==> src/rtl/axi_xbar_pkg.sv <==
// Shared types for the AXI3 crossbar slave-side logic.
//   len_t          : AXLEN burst length field (beats-1)
//   mst_idx_t      : upstream master index, sized from XBAR_MST_NUM
//   w_order_ent_t  : one AW order record {mst, len}
package axi_xbar_pkg;

  localparam int unsigned XBAR_MST_NUM = 4;
  localparam int unsigned MST_IDX_W    = (XBAR_MST_NUM > 1) ? $clog2(XBAR_MST_NUM) : 1;

  typedef logic [3:0]           len_t;
  typedef logic [MST_IDX_W-1:0] mst_idx_t;

  typedef struct packed {
    mst_idx_t mst;
    len_t     len;
  } w_order_ent_t;

  // True when the beat about to be transferred is the final one of the burst.
  function automatic logic is_last_beat(input len_t beat_cnt, input len_t len);
    return beat_cnt == len;
  endfunction

endpackage

==> src/rtl/axi_ostd_fifo.sv <==
// Synchronous FIFO holding outstanding AW order records.
//   clk, rst_n : clock, asynchronous active-low reset
//   push, din  : write request / data (ignored while full)
//   pop        : read request (ignored while empty)
//   dout       : head entry, valid while !empty
//   count      : number of occupied entries
//   full/empty : occupancy flags
// No bypass: a pushed entry is visible at dout no earlier than the next cycle.
module axi_ostd_fifo #(
  parameter int unsigned WIDTH = 8,
  parameter int unsigned DEPTH = 4,
  localparam int unsigned PTR_W = $clog2(DEPTH),
  localparam int unsigned CNT_W = PTR_W + 1
) (
  input  logic             clk,
  input  logic             rst_n,
  input  logic             push,
  input  logic [WIDTH-1:0] din,
  input  logic             pop,
  output logic [WIDTH-1:0] dout,
  output logic [CNT_W-1:0] count,
  output logic             full,
  output logic             empty
);

  logic [PTR_W-1:0] wr_ptr_q, wr_ptr_d;
  logic [PTR_W-1:0] rd_ptr_q, rd_ptr_d;
  logic [CNT_W-1:0] count_q, count_d;
  logic [WIDTH-1:0] mem_q [DEPTH];
  logic             do_push;
  logic             do_pop;

  assign full    = (count_q == CNT_W'(DEPTH));
  assign empty   = (count_q == '0);
  assign do_push = push & ~full;
  assign do_pop  = pop & ~empty;
  assign count   = count_q;
  assign dout    = mem_q[rd_ptr_q];

  // Pointers wrap naturally because DEPTH is a power of two.
  always_comb begin
    wr_ptr_d = wr_ptr_q;
    rd_ptr_d = rd_ptr_q;
    count_d  = count_q;
    if (do_push) wr_ptr_d = wr_ptr_q + 1'b1;
    if (do_pop)  rd_ptr_d = rd_ptr_q + 1'b1;
    case ({do_push, do_pop})
      2'b10:   count_d = count_q + 1'b1;
      2'b01:   count_d = count_q - 1'b1;
      default: count_d = count_q;
    endcase
  end

  always_ff @(posedge clk or negedge rst_n) begin
    if (!rst_n) begin
      wr_ptr_q <= '0;
      rd_ptr_q <= '0;
      count_q  <= '0;
    end else begin
      wr_ptr_q <= wr_ptr_d;
      rd_ptr_q <= rd_ptr_d;
      count_q  <= count_d;
    end
  end

  // Storage needs no reset; occupancy alone decides what is valid.
  always_ff @(posedge clk) begin
    if (do_push) mem_q[wr_ptr_q] <= din;
  end

endmodule

==> src/rtl/axi_slv_w_order_sched.sv <==
// Slave-side W scheduler for the AXI3 crossbar.
// Records {master, AWLEN} of each AW accepted by the slave and forwards whole
// W bursts from those masters to the slave in the same order, never
// interleaving. WLAST toward the slave comes from an internal beat count;
// each master's WLAST is only compared against it (sticky wlast_err).
//   aw_push_*        : AW acceptance record in, aw_push_ready = order FIFO has room
//   in_w*            : per-master W channels, flattened, master 0 in LSBs
//   out_wready_mst   : per-master WREADY (one-hot on the selected master)
//   out_w*/in_wready : slave W channel
//   ostd_cnt         : occupied order FIFO entries
//   wlast_err        : sticky WLAST disagreement flag
module axi_slv_w_order_sched
  import axi_xbar_pkg::*;
#(
  parameter int unsigned MST_NUM    = 4,
  parameter int unsigned OSTD_NUM   = 4,
  parameter int unsigned AXI_ID_W   = 4,
  parameter int unsigned AXI_DATA_W = 32,
  localparam int unsigned MST_W  = $clog2(MST_NUM),
  localparam int unsigned STRB_W = AXI_DATA_W / 8,
  localparam int unsigned CNT_W  = $clog2(OSTD_NUM) + 1
) (
  input  logic                         aclk,
  input  logic                         aresetn,
  input  logic                         aw_push_valid,
  input  logic [MST_W-1:0]             aw_push_mst,
  input  logic [3:0]                   aw_push_len,
  output logic                         aw_push_ready,
  input  logic [MST_NUM-1:0]           in_wvalid,
  input  logic [MST_NUM-1:0]           in_wlast,
  input  logic [MST_NUM*AXI_ID_W-1:0]  in_wid,
  input  logic [MST_NUM*AXI_DATA_W-1:0] in_wdata,
  input  logic [MST_NUM*STRB_W-1:0]    in_wstrb,
  output logic [MST_NUM-1:0]           out_wready_mst,
  output logic                         out_wvalid,
  output logic                         out_wlast,
  output logic [AXI_ID_W-1:0]          out_wid,
  output logic [AXI_DATA_W-1:0]        out_wdata,
  output logic [STRB_W-1:0]            out_wstrb,
  input  logic                         in_wready,
  output logic [CNT_W-1:0]             ostd_cnt,
  output logic                         wlast_err
);

  localparam int unsigned ENT_W = $bits(w_order_ent_t);

  w_order_ent_t     push_ent;
  w_order_ent_t     head_ent;
  logic [ENT_W-1:0] fifo_dout;
  logic             fifo_full;
  logic             fifo_empty;
  logic             head_vld;
  logic             aw_push;
  logic             sel_wlast;
  logic             beat_acc;
  logic             burst_pop;

  logic             rdy_q, rdy_d;
  len_t             beat_cnt_q, beat_cnt_d;
  logic             wlast_err_q, wlast_err_d;

  // rdy_q holds aw_push_ready low during reset and rises one clock after release.
  assign aw_push_ready = rdy_q & ~fifo_full;
  assign aw_push       = aw_push_valid & aw_push_ready;
  assign push_ent.mst  = mst_idx_t'(aw_push_mst);
  assign push_ent.len  = aw_push_len;
  assign head_ent      = w_order_ent_t'(fifo_dout);
  assign head_vld      = ~fifo_empty;
  assign wlast_err     = wlast_err_q;

  axi_ostd_fifo #(
    .WIDTH (ENT_W),
    .DEPTH (OSTD_NUM)
  ) u_order_fifo (
    .clk   (aclk),
    .rst_n (aresetn),
    .push  (aw_push),
    .din   (push_ent),
    .pop   (burst_pop),
    .dout  (fifo_dout),
    .count (ostd_cnt),
    .full  (fifo_full),
    .empty (fifo_empty)
  );

  // W mux: only the head master's lanes reach the slave; nothing depends on
  // aw_push_*, so there is no AW-to-W combinational path.
  always_comb begin
    out_wvalid     = 1'b0;
    out_wid        = '0;
    out_wdata      = '0;
    out_wstrb      = '0;
    out_wready_mst = '0;
    sel_wlast      = 1'b0;
    if (head_vld) begin
      for (int unsigned i = 0; i < MST_NUM; i++) begin
        if (32'(head_ent.mst) == i) begin
          out_wvalid        = in_wvalid[i];
          sel_wlast         = in_wlast[i];
          out_wid           = in_wid[i*AXI_ID_W +: AXI_ID_W];
          out_wdata         = in_wdata[i*AXI_DATA_W +: AXI_DATA_W];
          out_wstrb         = in_wstrb[i*STRB_W +: STRB_W];
          out_wready_mst[i] = in_wready;
        end
      end
    end
    out_wlast = out_wvalid & is_last_beat(beat_cnt_q, head_ent.len);
  end

  assign beat_acc  = out_wvalid & in_wready;
  assign burst_pop = beat_acc & out_wlast;

  always_comb begin
    rdy_d       = 1'b1;
    beat_cnt_d  = beat_cnt_q;
    wlast_err_d = wlast_err_q;
    if (burst_pop) begin
      beat_cnt_d = '0;
    end else if (beat_acc) begin
      beat_cnt_d = beat_cnt_q + 1'b1;
    end
    if (beat_acc && (sel_wlast != out_wlast)) wlast_err_d = 1'b1;
  end

  always_ff @(posedge aclk or negedge aresetn) begin
    if (!aresetn) begin
      rdy_q       <= 1'b0;
      beat_cnt_q  <= '0;
      wlast_err_q <= 1'b0;
    end else begin
      rdy_q       <= rdy_d;
      beat_cnt_q  <= beat_cnt_d;
      wlast_err_q <= wlast_err_d;
    end
  end

endmodule

==> config.mk <==
export PLATFORM = ihp-sg13g2
export DESIGN_NAME = axi_slv_w_order_sched
export DESIGN_NICKNAME = d
export VERILOG_FILES = /design/src/rtl/axi_xbar_pkg.sv /design/src/rtl/axi_ostd_fifo.sv /design/src/rtl/axi_slv_w_order_sched.sv
export SDC_FILE = /design/constraint.sdc
export NUM_CORES = 1
export LEC_CHECK = 0
export BUFFER_PORTS_ARGS = -buffer_cell sg13g2_buf_2
export CAP_MARGIN = 20
export CELL_PAD_IN_SITES_DETAIL_PLACEMENT = 0
export CELL_PAD_IN_SITES_GLOBAL_PLACEMENT = 1
export CORE_AREA = 25 25 148 151
export CTS_CLUSTER_DIAMETER = 100
export CTS_CLUSTER_SIZE = 8
export DETAILED_ROUTE_END_ITERATION = 6
export DIE_AREA = 0 0 173 176
export PLACE_DENSITY_LB_ADDON = 0.1
export SYNTH_ARGS = -nofsm -noshare
export SYNTH_HDL_FRONTEND = slang
export SYNTH_SLANG_ARGS = --single-unit
==> constraint.sdc <==
create_clock -name aclk -period 2.8 [get_ports aclk]
set_input_delay 0.42 -clock aclk [delete_from_list [all_inputs] [get_ports aclk]]
set_output_delay 0.42 -clock aclk [all_outputs]
set_load 0.005 [all_outputs]
Word-level counts from Yosys, hierarchy flattened
Memory sizes are Yosys's and may differ from the RTL's.
Cells that the tools add are included.

storage, ports and cells
  register bits after elaboration = 13
  bits in writable memories = 24
  input port bits = 178
  memories = 1

operators by class
  $add $sub $neg = 5
  equal/unequal tests = 8
  mux-type cells = 35
  bitwise gates (word level) = 9
  reduce and logical (&&, ||, !) cells = 5

memories
  name                depth  width  rd ports  clocked after memory_dff  wr ports  line                 text
  u_order_fifo.mem_q  4      6      1         0                         1         axi_ostd_fifo.sv:29  logic [WIDTH-1:0] mem_q [DEPTH];

operators with widths
  cell                                                                 count
  32-bit 2-to-1 mux                                                    5
  4-bit 2-to-1 mux                                                     13
  1-bit 2-to-1 mux                                                     16
  1-bit AND                                                            7
  2-bit == test (second input constant)                                3
  3-bit case mux with 2 select lines                                   1
  2-bit by 1-bit adder with 2-bit output (second input constant)       2
  4-bit by 1-bit adder with 4-bit output (second input constant)       1
  2-bit by 1-bit == test with 1-bit output (second input constant)     2
  4-bit == test                                                        1
  2-bit nonzero test                                                   2
  3-bit by 1-bit adder with 3-bit output (second input constant)       1
  3-bit == test (second input constant)                                1
  3-bit logical NOT                                                    1
  3-bit by 1-bit subtractor with 3-bit output (second input constant)  1
  2-bit logical NOT                                                    1
  1-bit inverter                                                       2
  1-bit logical AND                                                    1
  1-bit inequality test                                                1

Depth between registers and ports, before layout
Gate-level depths: netlist of run 1.
An unclocked memory read counts as a cell.

  depth after elaboration = 12
  gate-level depth with buffers = 9
  gate-level depth less buffers = 6

Modules after synthesis
Synthesis of run 1 repeated with hierarchy kept, for this count alone.

second synthesis, totals
  cell total of the unflattened synthesis = 255
  area total of the unflattened synthesis = 5543.0 um^2

by module, submodules not included
  module                 instances  cells an instance  area an instance (um^2)
  axi_slv_w_order_sched  1          148                2852.2
  axi_ostd_fifo          1          107                2690.8

Least setup slack after synthesis of run 1
No wires, ideal clock.

  path kind = reg-to-output
  start point = register u_order_fifo.rd_ptr_q[0]
  end point = output out_wdata[0]
  data arrival time = 1.126 ns
  data required time = 2.380 ns
  setup slack = 1.254 ns
  cell stages (with the launch flop) = 7
  cells stage by stage = dfrbpq_1 buf_8 mux4_1 buf_8 buf_2 mux4_1 and2_1

between the ends
  longest elaborated chain between the ends = 7
  elaborated cells between the ends (all ways) = 10
  those cells by class = 3 x eq/ne; 5 x mux; 1 x reduce/logical; 1 x memory

ends and longest elaborated chain
  what                            line                         text
  start: declaration              axi_ostd_fifo.sv:27          logic [PTR_W-1:0] rd_ptr_q, rd_ptr_d;
  start signal: assignment        axi_ostd_fifo.sv:61          rd_ptr_q <= rd_ptr_d;
  memory 4 x 6 bit (*)            -
  2-bit logical NOT               axi_slv_w_order_sched.sv:97  if (32'(head_ent.mst) == i) begin
  32-bit 2-to-1 mux (3 in a row)  axi_slv_w_order_sched.sv:97
  32-bit 2-to-1 mux (*)           axi_slv_w_order_sched.sv:97
  32-bit 2-to-1 mux (*)           axi_slv_w_order_sched.sv:95  if (head_vld) begin
  end: declaration                axi_slv_w_order_sched.sv:38  output logic [AXI_DATA_W-1:0] out_wdata,

Every way passes the cells marked *; elsewhere a longest branch is shown, timed or not.

Final worst setup path of run 1
  start point = register u_order_fifo.rd_ptr_q[0]
  end point = output out_wdata[22]

The elaborated chain is that of the path after synthesis.

==> results of run 1 <==
-- through the flow --
step	cell area, um2	hold slack, ps
floorplan	5500	267
global route	7650	329
finish	7650	297
CTS	7650	302
detailed placement	7500	289
global placement	7500	277
-- cell families after synthesis --
kind of cell / synth area share (%)
other: 0.136
XOR/XNOR: 3.27
multiplexers: 42.9
AO/OA/AOI/OAI: 2.15
AND/OR/NAND/NOR: 12.6
flip-flops: 34.1
buffers and inverters: 4.91
-- layout make-up --
cell class / count / area share, %
Multi-Input combinational cell: 170 / 42.4
Timing Repair Buffer: 250 / 29.3
Sequential cell: 37 / 23.7
Tie cell: 25 / 2.37
Clock buffer: 9 / 1.71
Inverter: 5 / 0.356
Clock inverter: 3 / 0.213
-- routing by layer --
metal,vias to the layer above,GRT usage [%],share of wire (%)
Metal2,1296,17.8,50
Metal3,14,14.1,50
Metal5,-,0,0
Metal1,1465,-,-
Metal4,0,0,0.16
-- path summary, 6_finish.rpt --
| kind | start | end | slack, ps |
|---|---|---|---|
| min in group asynchronous | aresetn | rdy_q$_DFF_PN0_ | 440 |
| worst max-delay path | u_order_fifo.rd_ptr_q[0]$_DFFE_PN0P_ | out_wdata[22] | 450 |
| worst min register to register | wlast_err$_DFFE_PN0P_ | wlast_err$_DFFE_PN0P_ | 300 |
| max in group asynchronous | aresetn | beat_cnt_q[2]$_DFFE_PN0P_ | 2100 |
| worst min-delay path | wlast_err$_DFFE_PN0P_ | wlast_err$_DFFE_PN0P_ | 300 |
| worst max register to register | u_order_fifo.rd_ptr_q[0]$_DFFE_PN0P_ | u_order_fifo.count[2]$_DFFE_PN0P_ | 770 |
-- worst max-delay path: stages (launching register included) --
cell      delay [ps]
dfrbpq_1         400
mux4_1           390
buf_4            190
buf_1            270
mux4_1           300
and2_1            80
buf_2             70
-- registers in the layout, summed over array words and instances (netlist names) --
name / flops
u_order_fifo.wr_ptr_q: 2
u_order_fifo.rd_ptr_q: 2
wlast_err: 1
u_order_fifo.count: 3
rdy_q: 1
u_order_fifo.mem_q: 24
beat_cnt_q: 4
-- cells in the final DEF, fill, tap and decap left out, types with 2 or more instances in the layout --
| cell | instances |
|---|---|
| and2_1 | 41 |
| tiehi | 25 |
| nor2_1 | 4 |
| nand3_1 | 5 |
| mux2_1 | 25 |
| xnor2_1 | 10 |
| o21ai_1 | 6 |
| nand2_1 | 8 |
| xor2_1 | 2 |
| buf_2 | 231 |
| dfrbpq_1 | 37 |
| buf_4 | 10 |
| mux4_1 | 48 |
| nor3_1 | 5 |
| buf_1 | 18 |
| nand2b_1 | 5 |
| a21o_1 | 4 |
| inv_1 | 8 |
==> metrics, run 1 <==
status finished, final reports clean; Port Buf Inserts 228; First-pass DRT Iterations 4; Yosys warnings 1; wire length on Metal2 9260 um; pre-CTS setup slack 681 ps; Final HPWL DP 16,600 um; top-area cell type share of the netlist area 34.4%; post-route ant nets 0; CTS tree done; post-synthesis sequential element count 37; post-synth top area cell mux4_1; CTS Root Buffer Type buf_4; Max Cap Viol 0; vias in the first global route 3,101; Max Buffers Root-to-Sink 2; Tightest Pin Transition 522 ps; GP Congestion 0.631; Hold Crit Class reg -> reg; Reg clk slew, reported paths 40 ps; Worst Path Arrival 1930 ps; GRT Residual Overflow 0; library cells used by synthesis 26; Worst slew margin 79.2%; worst-path fanout max 8; CTS resizes 0; multi-input logic area 3240 um2; 1st-iter DRT viols 82; fin nets 676; drt via density 5.56; synth cell count leaders mux4_1, and2_1, dfrbpq_1; IO Pins 229; antenna violations before repair 0; Final setup viols 0; Required @ worst endpoint 2380 ps; post-placement cell count 487; # Taps 0; DRC 0; setup_tns 0 ps; Mapped Cells 238; CTS H-Tree Depth 3; Initial Util 35.9%; Hold Path Cell Cnt 2; Post-CTS Setup Bufs 0; Syn-to-layout area delta 43.7%; final hold vios 0; antenna cell count 0; path type of the worst setup path reg -> out; top_reg_cell synth dfrbpq_1; total CTS buffers 9; Hold Buf Count CTS 0; vias after detailed routing 2,775; mapped cell area 5320 um2; largest net degree at the start of global routing 9; first-pass GRT wire length 25,900 um; skew final 4.57 ps; fin. max-slew vios 0; Reg2Reg Depth 7; CP endpoint kind output port; Skew-Pair Late Insertion Delay 220 ps; final worst path period share 84.0%; clk sinks 37; routed wl Metal3 9150 um; Die Height 176 um; Avg WL per Cell 36.9 um; most frequent cell after synthesis mux4_1; ranking of synthesized cells by area mux4_1, dfrbpq_1, mux2_1; Metal4 Wirelength 29 um; Tot GR Track Use 7.88%; Post-Syn Area per Cell 22.4 um2; share of cells above drive strength 1 48.7%; total core area 14,800 um2; RSZ-0062 raised after global routing false; crit path launch type flop; Die W 173 um; row count 32; Seq/Total Area, Yosys 34.1%; Finished Layout Cells 499; layout filler cell count 870; fmax 0.425 GHz; max-fanout violation count 0; Final min period 2350 ps; Sequential cell area 1810 um2; Routed WL 18,400 um; DIE AREA 30,400 um2; PnR worst setup slack 449 ps; post-layout util 51.7%
Power of run 1 is left out: the tool's default activity adds up to more than one toggle a clock period on the data nets, which glitch-free logic cannot reach.
==> run 2, diff against run 1 <==
--- a/config.mk
+++ b/config.mk
@@ -9,11 +9,11 @@
 export CAP_MARGIN = 20
 export CELL_PAD_IN_SITES_DETAIL_PLACEMENT = 0
 export CELL_PAD_IN_SITES_GLOBAL_PLACEMENT = 1
-export CORE_AREA = 25 25 148 151
+export CORE_AREA = 25 25 158 161
 export CTS_CLUSTER_DIAMETER = 100
 export CTS_CLUSTER_SIZE = 8
 export DETAILED_ROUTE_END_ITERATION = 6
-export DIE_AREA = 0 0 173 176
+export DIE_AREA = 0 0 183 186
 export PLACE_DENSITY_LB_ADDON = 0.1
 export SYNTH_ARGS = -nofsm -noshare
 export SYNTH_HDL_FRONTEND = slang
==> constraint.sdc (replaced) <==
create_clock -name aclk -period 1.9 [get_ports aclk]
set_input_delay 0.285 -clock aclk [delete_from_list [all_inputs] [get_ports aclk]]
set_output_delay 0.285 -clock aclk [all_outputs]
set_load 0.005 [all_outputs]
==> run 2 against run 1 <==
Worst setup slack got worse by 320 ps. Wire length rose by 5.6%. Utilization fell by 7.3 points. Critical endpoint is now out_wdata[31]. Largest cell class unchanged. Highest routed layer unchanged.
==> metrics, run 2 (same netlist as run 1, synthesis figures left out) <==
DRC 0; total core area 17,500 um2; routed wl Metal3 9800 um; most common cell after layout, fill and taps aside buf_2; Avg WL per Cell 38.0 um; row count 35; final worst path period share 93.4%; antenna cell count 0; max-fanout violation count 0; final hold vios 0; PnR worst setup slack 126 ps; setup_tns 0 ps; Tot GR Track Use 7.40%; share of cells above drive strength 1 48.3%; fin nets 690; crit path launch type flop; RSZ-0062 raised after global routing false; Initial Util 30.4%; GP Congestion 0.669; Reg clk slew, reported paths 40 ps; vias in the first global route 3,137; Port Buf Inserts 228; Max Buffers Root-to-Sink 2; Final setup viols 0; antenna violations before repair 0; Final HPWL DP 17,400 um; pre-CTS setup slack 198 ps; status finished, final reports clean; Worst Path Arrival 1490 ps; IO Pins 229; path type of the worst setup path reg -> out; Die Height 186 um; largest net degree at the start of global routing 9; Final min period 1770 ps; Tightest Pin Transition 349 ps; Reg with most FFs u_order_fifo.mem_q; fin. max-slew vios 0; post-route ant nets 0; Max Cap Viol 0; flop-to-flop setup slack 260 ps; Die W 183 um; first-pass GRT wire length 26,500 um; Worst slew margin 86.1%; wire length on Metal2 9640 um; CTS tree done; clk sinks 37; worst-path fanout max 6; vias after detailed routing 2,788; First-pass DRT Iterations 4; Routed WL 19,500 um; total CTS buffers 9; # Taps 0; 1st-iter DRT viols 143; Skew-Pair Late Insertion Delay 230 ps; GRT Residual Overflow 0; Required @ worst endpoint 1620 ps; CTS H-Tree Depth 3; Hold Buf Count CTS 0; Metal4 Wirelength 40 um; DIE AREA 34,000 um2; drt via density 5.43; CTS Root Buffer Type buf_4; skew final 4.70 ps; CP endpoint kind output port; most frequent cells in the layout buf_2, mux4_1, and2_1, dfrbpq_1, buf_1; Syn-to-layout area delta 46.2%; fmax 0.564 GHz; max reg flops 24; Hold Crit Class in -> reg
run 2: through the flow:
step / util, % / instance area, um2 / hold slack (ps) / instances
2_1_floorplan: - / 5500 / 267 / 262
4_1_cts: 44.3 / 7770 / 257 / 512
3_5_place_dp: 43.3 / 7590 / 283 / 497
5_1_grt: 44.4 / 7780 / 238 / 513
3_3_place_gp: 43.3 / 7590 / 275 / 497
6_report: 44.4 / 7780 / 264 / 513
run 2: layer usage:
metal,share of wire [%],global-route usage (%)
Metal5,0,0
Metal4,0.21,0
Metal3,50,13.5
Metal2,49,16.4
run 2: repair_timing:
item / CTS / global route
setup buffers: 3 / 1
endpoints found under the setup margin: 8 / 1
pin swaps: 1 / 1
gates resized for setup: 0 / 0
run 2: worst max-delay path, cell delays in order, from the launching register on:
cell and delay [ps]:
dfrbpq_1 210, mux4_1 270, buf_2 170, buf_1 190
mux4_1 260, and2_1 80, buf_2 80
run 2: layout make-up:
type / instances / area (um2)
Clock buffer: 9 / 131
Fill cell: 1073 / 9750
Timing Repair Buffer: 264 / 2370
Tie cell: 25 / 181
Clock inverter: 3 / 16.3
Multi-Input combinational cell: 170 / 3240
Sequential cell: 37 / 1810
Inverter: 5 / 27.2
run 2: worst paths after layout:
check / end / depth (start not counted) / from
worst max register to register: u_order_fifo.count[2]$_DFFE_PN0P_ / 9 / u_order_fifo.rd_ptr_q[0]$_DFFE_PN0P_
worst min register to register: wlast_err$_DFFE_PN0P_ / 2 / wlast_err$_DFFE_PN0P_
worst min-delay path: u_order_fifo.mem_q[3][4]$_DFFE_PP_ / 2 / aw_push_mst[0]
max in group asynchronous: beat_cnt_q[0]$_DFFE_PN0P_ / 2 / aresetn
worst max-delay path: out_wdata[31] / 6 / u_order_fifo.rd_ptr_q[0]$_DFFE_PN0P_
min in group asynchronous: rdy_q$_DFF_PN0_ / 1 / aresetn
Power of run 2 is left out for the same reason.
==> run 3, diff against run 2 <==
--- a/config.mk
+++ b/config.mk
@@ -14,6 +14,7 @@
 export CTS_CLUSTER_SIZE = 8
 export DETAILED_ROUTE_END_ITERATION = 6
 export DIE_AREA = 0 0 183 186
+export GPL_TIMING_DRIVEN = 0
 export PLACE_DENSITY_LB_ADDON = 0.1
 export SYNTH_ARGS = -nofsm -noshare
 export SYNTH_HDL_FRONTEND = slang
==> run 3 against run 2 <==
Flip-flop and latch count unchanged. Die area stayed put. Sequential share of layout area fell by 0.64 points. Wire length decreased by 1.5%. Critical endpoint is now out_wdata[0].
==> metrics, run 3 (same netlist as run 1, synthesis figures left out) <==
DIE AREA 34,000 um2; Worst slew margin 84.7%; Metal4 usage 0%; row count 35; CTS tree done; critical path's largest stage delay 240 ps; Initial Util 30.4%; RSZ-0062 raised after global routing false; Die W 183 um; IO Pins 229; status finished, final reports clean; Max Buffers Root-to-Sink 2; vias after detailed routing 2,834; Avg WL per Cell 37.0 um; Reg clk slew, reported paths 40 ps; 1st-iter DRT viols 140; GRT Residual Overflow 0; CTS H-Tree Depth 3; Metal4 Wirelength 123 um; post-route ant nets 0; total core area 17,500 um2; most common cell after layout, fill and taps aside buf_2; CP dominant cell by count buf_8; Tot GR Track Use 7.23%; Routed WL 19,200 um; crit path max-delay cell type mux4_1; fin nets 695; Post-CTS Setup Bufs 0; largest net degree at the start of global routing 9; path type of the worst setup path reg -> out; wire length on Metal2 9440 um; CTS Root Buffer Type buf_4; CP Buf/Inv Count 6; max reg flops 24; Metal3 Track Usage GR 12.9%; GP Congestion 0.684; DRC 0; First-pass DRT Iterations 4; Port Buf Inserts 228; fin. max-slew vios 0; total CTS buffers 9; antenna cell count 0; Tightest Pin Transition 384 ps; Syn-to-layout area delta 50.4%; Required @ worst endpoint 1620 ps; share of cells above drive strength 1 50.8%; # Taps 0; CP endpoint kind output port; GR Util Metal2 16.4%; most frequent cells in the layout buf_2, mux4_1, and2_1, dfrbpq_1; Die Height 186 um; antenna violations before repair 0; clk sinks 37; Final min period 1810 ps; Hold Crit Class in -> reg; final worst path period share 95.1%; Reg with most FFs u_order_fifo.mem_q; cells along the critical path buf_8 -> mux4_1 -> buf_8 -> buf_8 -> buf_4 -> buf_8 -> mux4_1 -> and2_1 -> buf_2; routed wl Metal3 9610 um; max-fanout violation count 0; drt via density 5.47; critical path's top delay family buffers and inverters; Max Cap Viol 0; Hold Buf Count CTS 0; first-pass GRT wire length 26,000 um; worst-path fanout max 8; Worst Path Arrival 1520 ps; skew final 5.72 ps; busiest grt layer Metal2; Skew-Pair Late Insertion Delay 220 ps; fmax 0.554 GHz; Final HPWL DP 17,200 um; crit path launch type flop; Final setup viols 0; vias in the first global route 3,062; setup_tns 0 ps; final hold vios 0
[run 3: changes by cell type in the layout (fill, tap and decap cells not counted), sizes merged]
| cell | before | now |
|---|---|---|
| buf | 273 | 278 |
[run 3: layout make-up]
type / instances / area, um2
tie: 25 / 181
inverter: 5 / 27.2
multi-input combinational: 170 / 3240
sequential: 37 / 1810
buffer: 25 / 290
clock buffer: 9 / 131
timing repair buffer: 244 / 2300
fill: 1049 / 9530
clock inverter: 3 / 16.3
[run 3: through the flow]
stage                     setup WS, ps  hold WS (ps)  utilization, %  area [um2]  std cells
after floorplan                    457           267               -        5500        262
after global placement             303           272            43.2        7560        490
after detailed placement          -234           273            43.8        7680        506
after CTS                        -6.70           262            45.1        7910        518
after global routing              6.44           254            45.7        8000        518
final                             93.4           273            45.7        8000        518
[run 3: timing repair]
item                       CTS  global route
resized for setup           19            17
cloned                       0             0
setup endpoints to repair   42            32
[run 3: per-layer routing]
layer	part of all wire, %	vias up
Metal1	-	1503
Metal2	49	1306
Metal3	50	25
Metal4	0.64	0
Metal5	0	-
[run 3: worst reg2reg max path, stage by stage, from the launching register on]
cell	delay [ps]
dfrbpq_1	190
buf_8	100
mux4_1	250
buf_8	90
buf_8	90
mux4_1	220
nand2b_1	60
buf_4	100
nor2_2	130
mux2_1	200
xnor2_1	90
[run 3: final timing paths]
kind                                                       from  cells after the start  slack, ps                                 end
max reg2reg                u_order_fifo.rd_ptr_q[0]$_DFFE_PN0P_                     10        260   u_order_fifo.count[2]$_DFFE_PN0P_
max                        u_order_fifo.rd_ptr_q[0]$_DFFE_PN0P_                      9         90                        out_wdata[0]
min reg2reg                               wlast_err$_DFFE_PN0P_                      2        280               wlast_err$_DFFE_PN0P_
min in group asynchronous                               aresetn                      2        400               wlast_err$_DFFE_PN0P_
min                                              aw_push_len[2]                      2        270  u_order_fifo.mem_q[2][2]$_DFFE_PP_
max in group asynchronous                               aresetn                      2       1380           beat_cnt_q[1]$_DFFE_PN0P_
Power of run 3 is left out for the same reason.
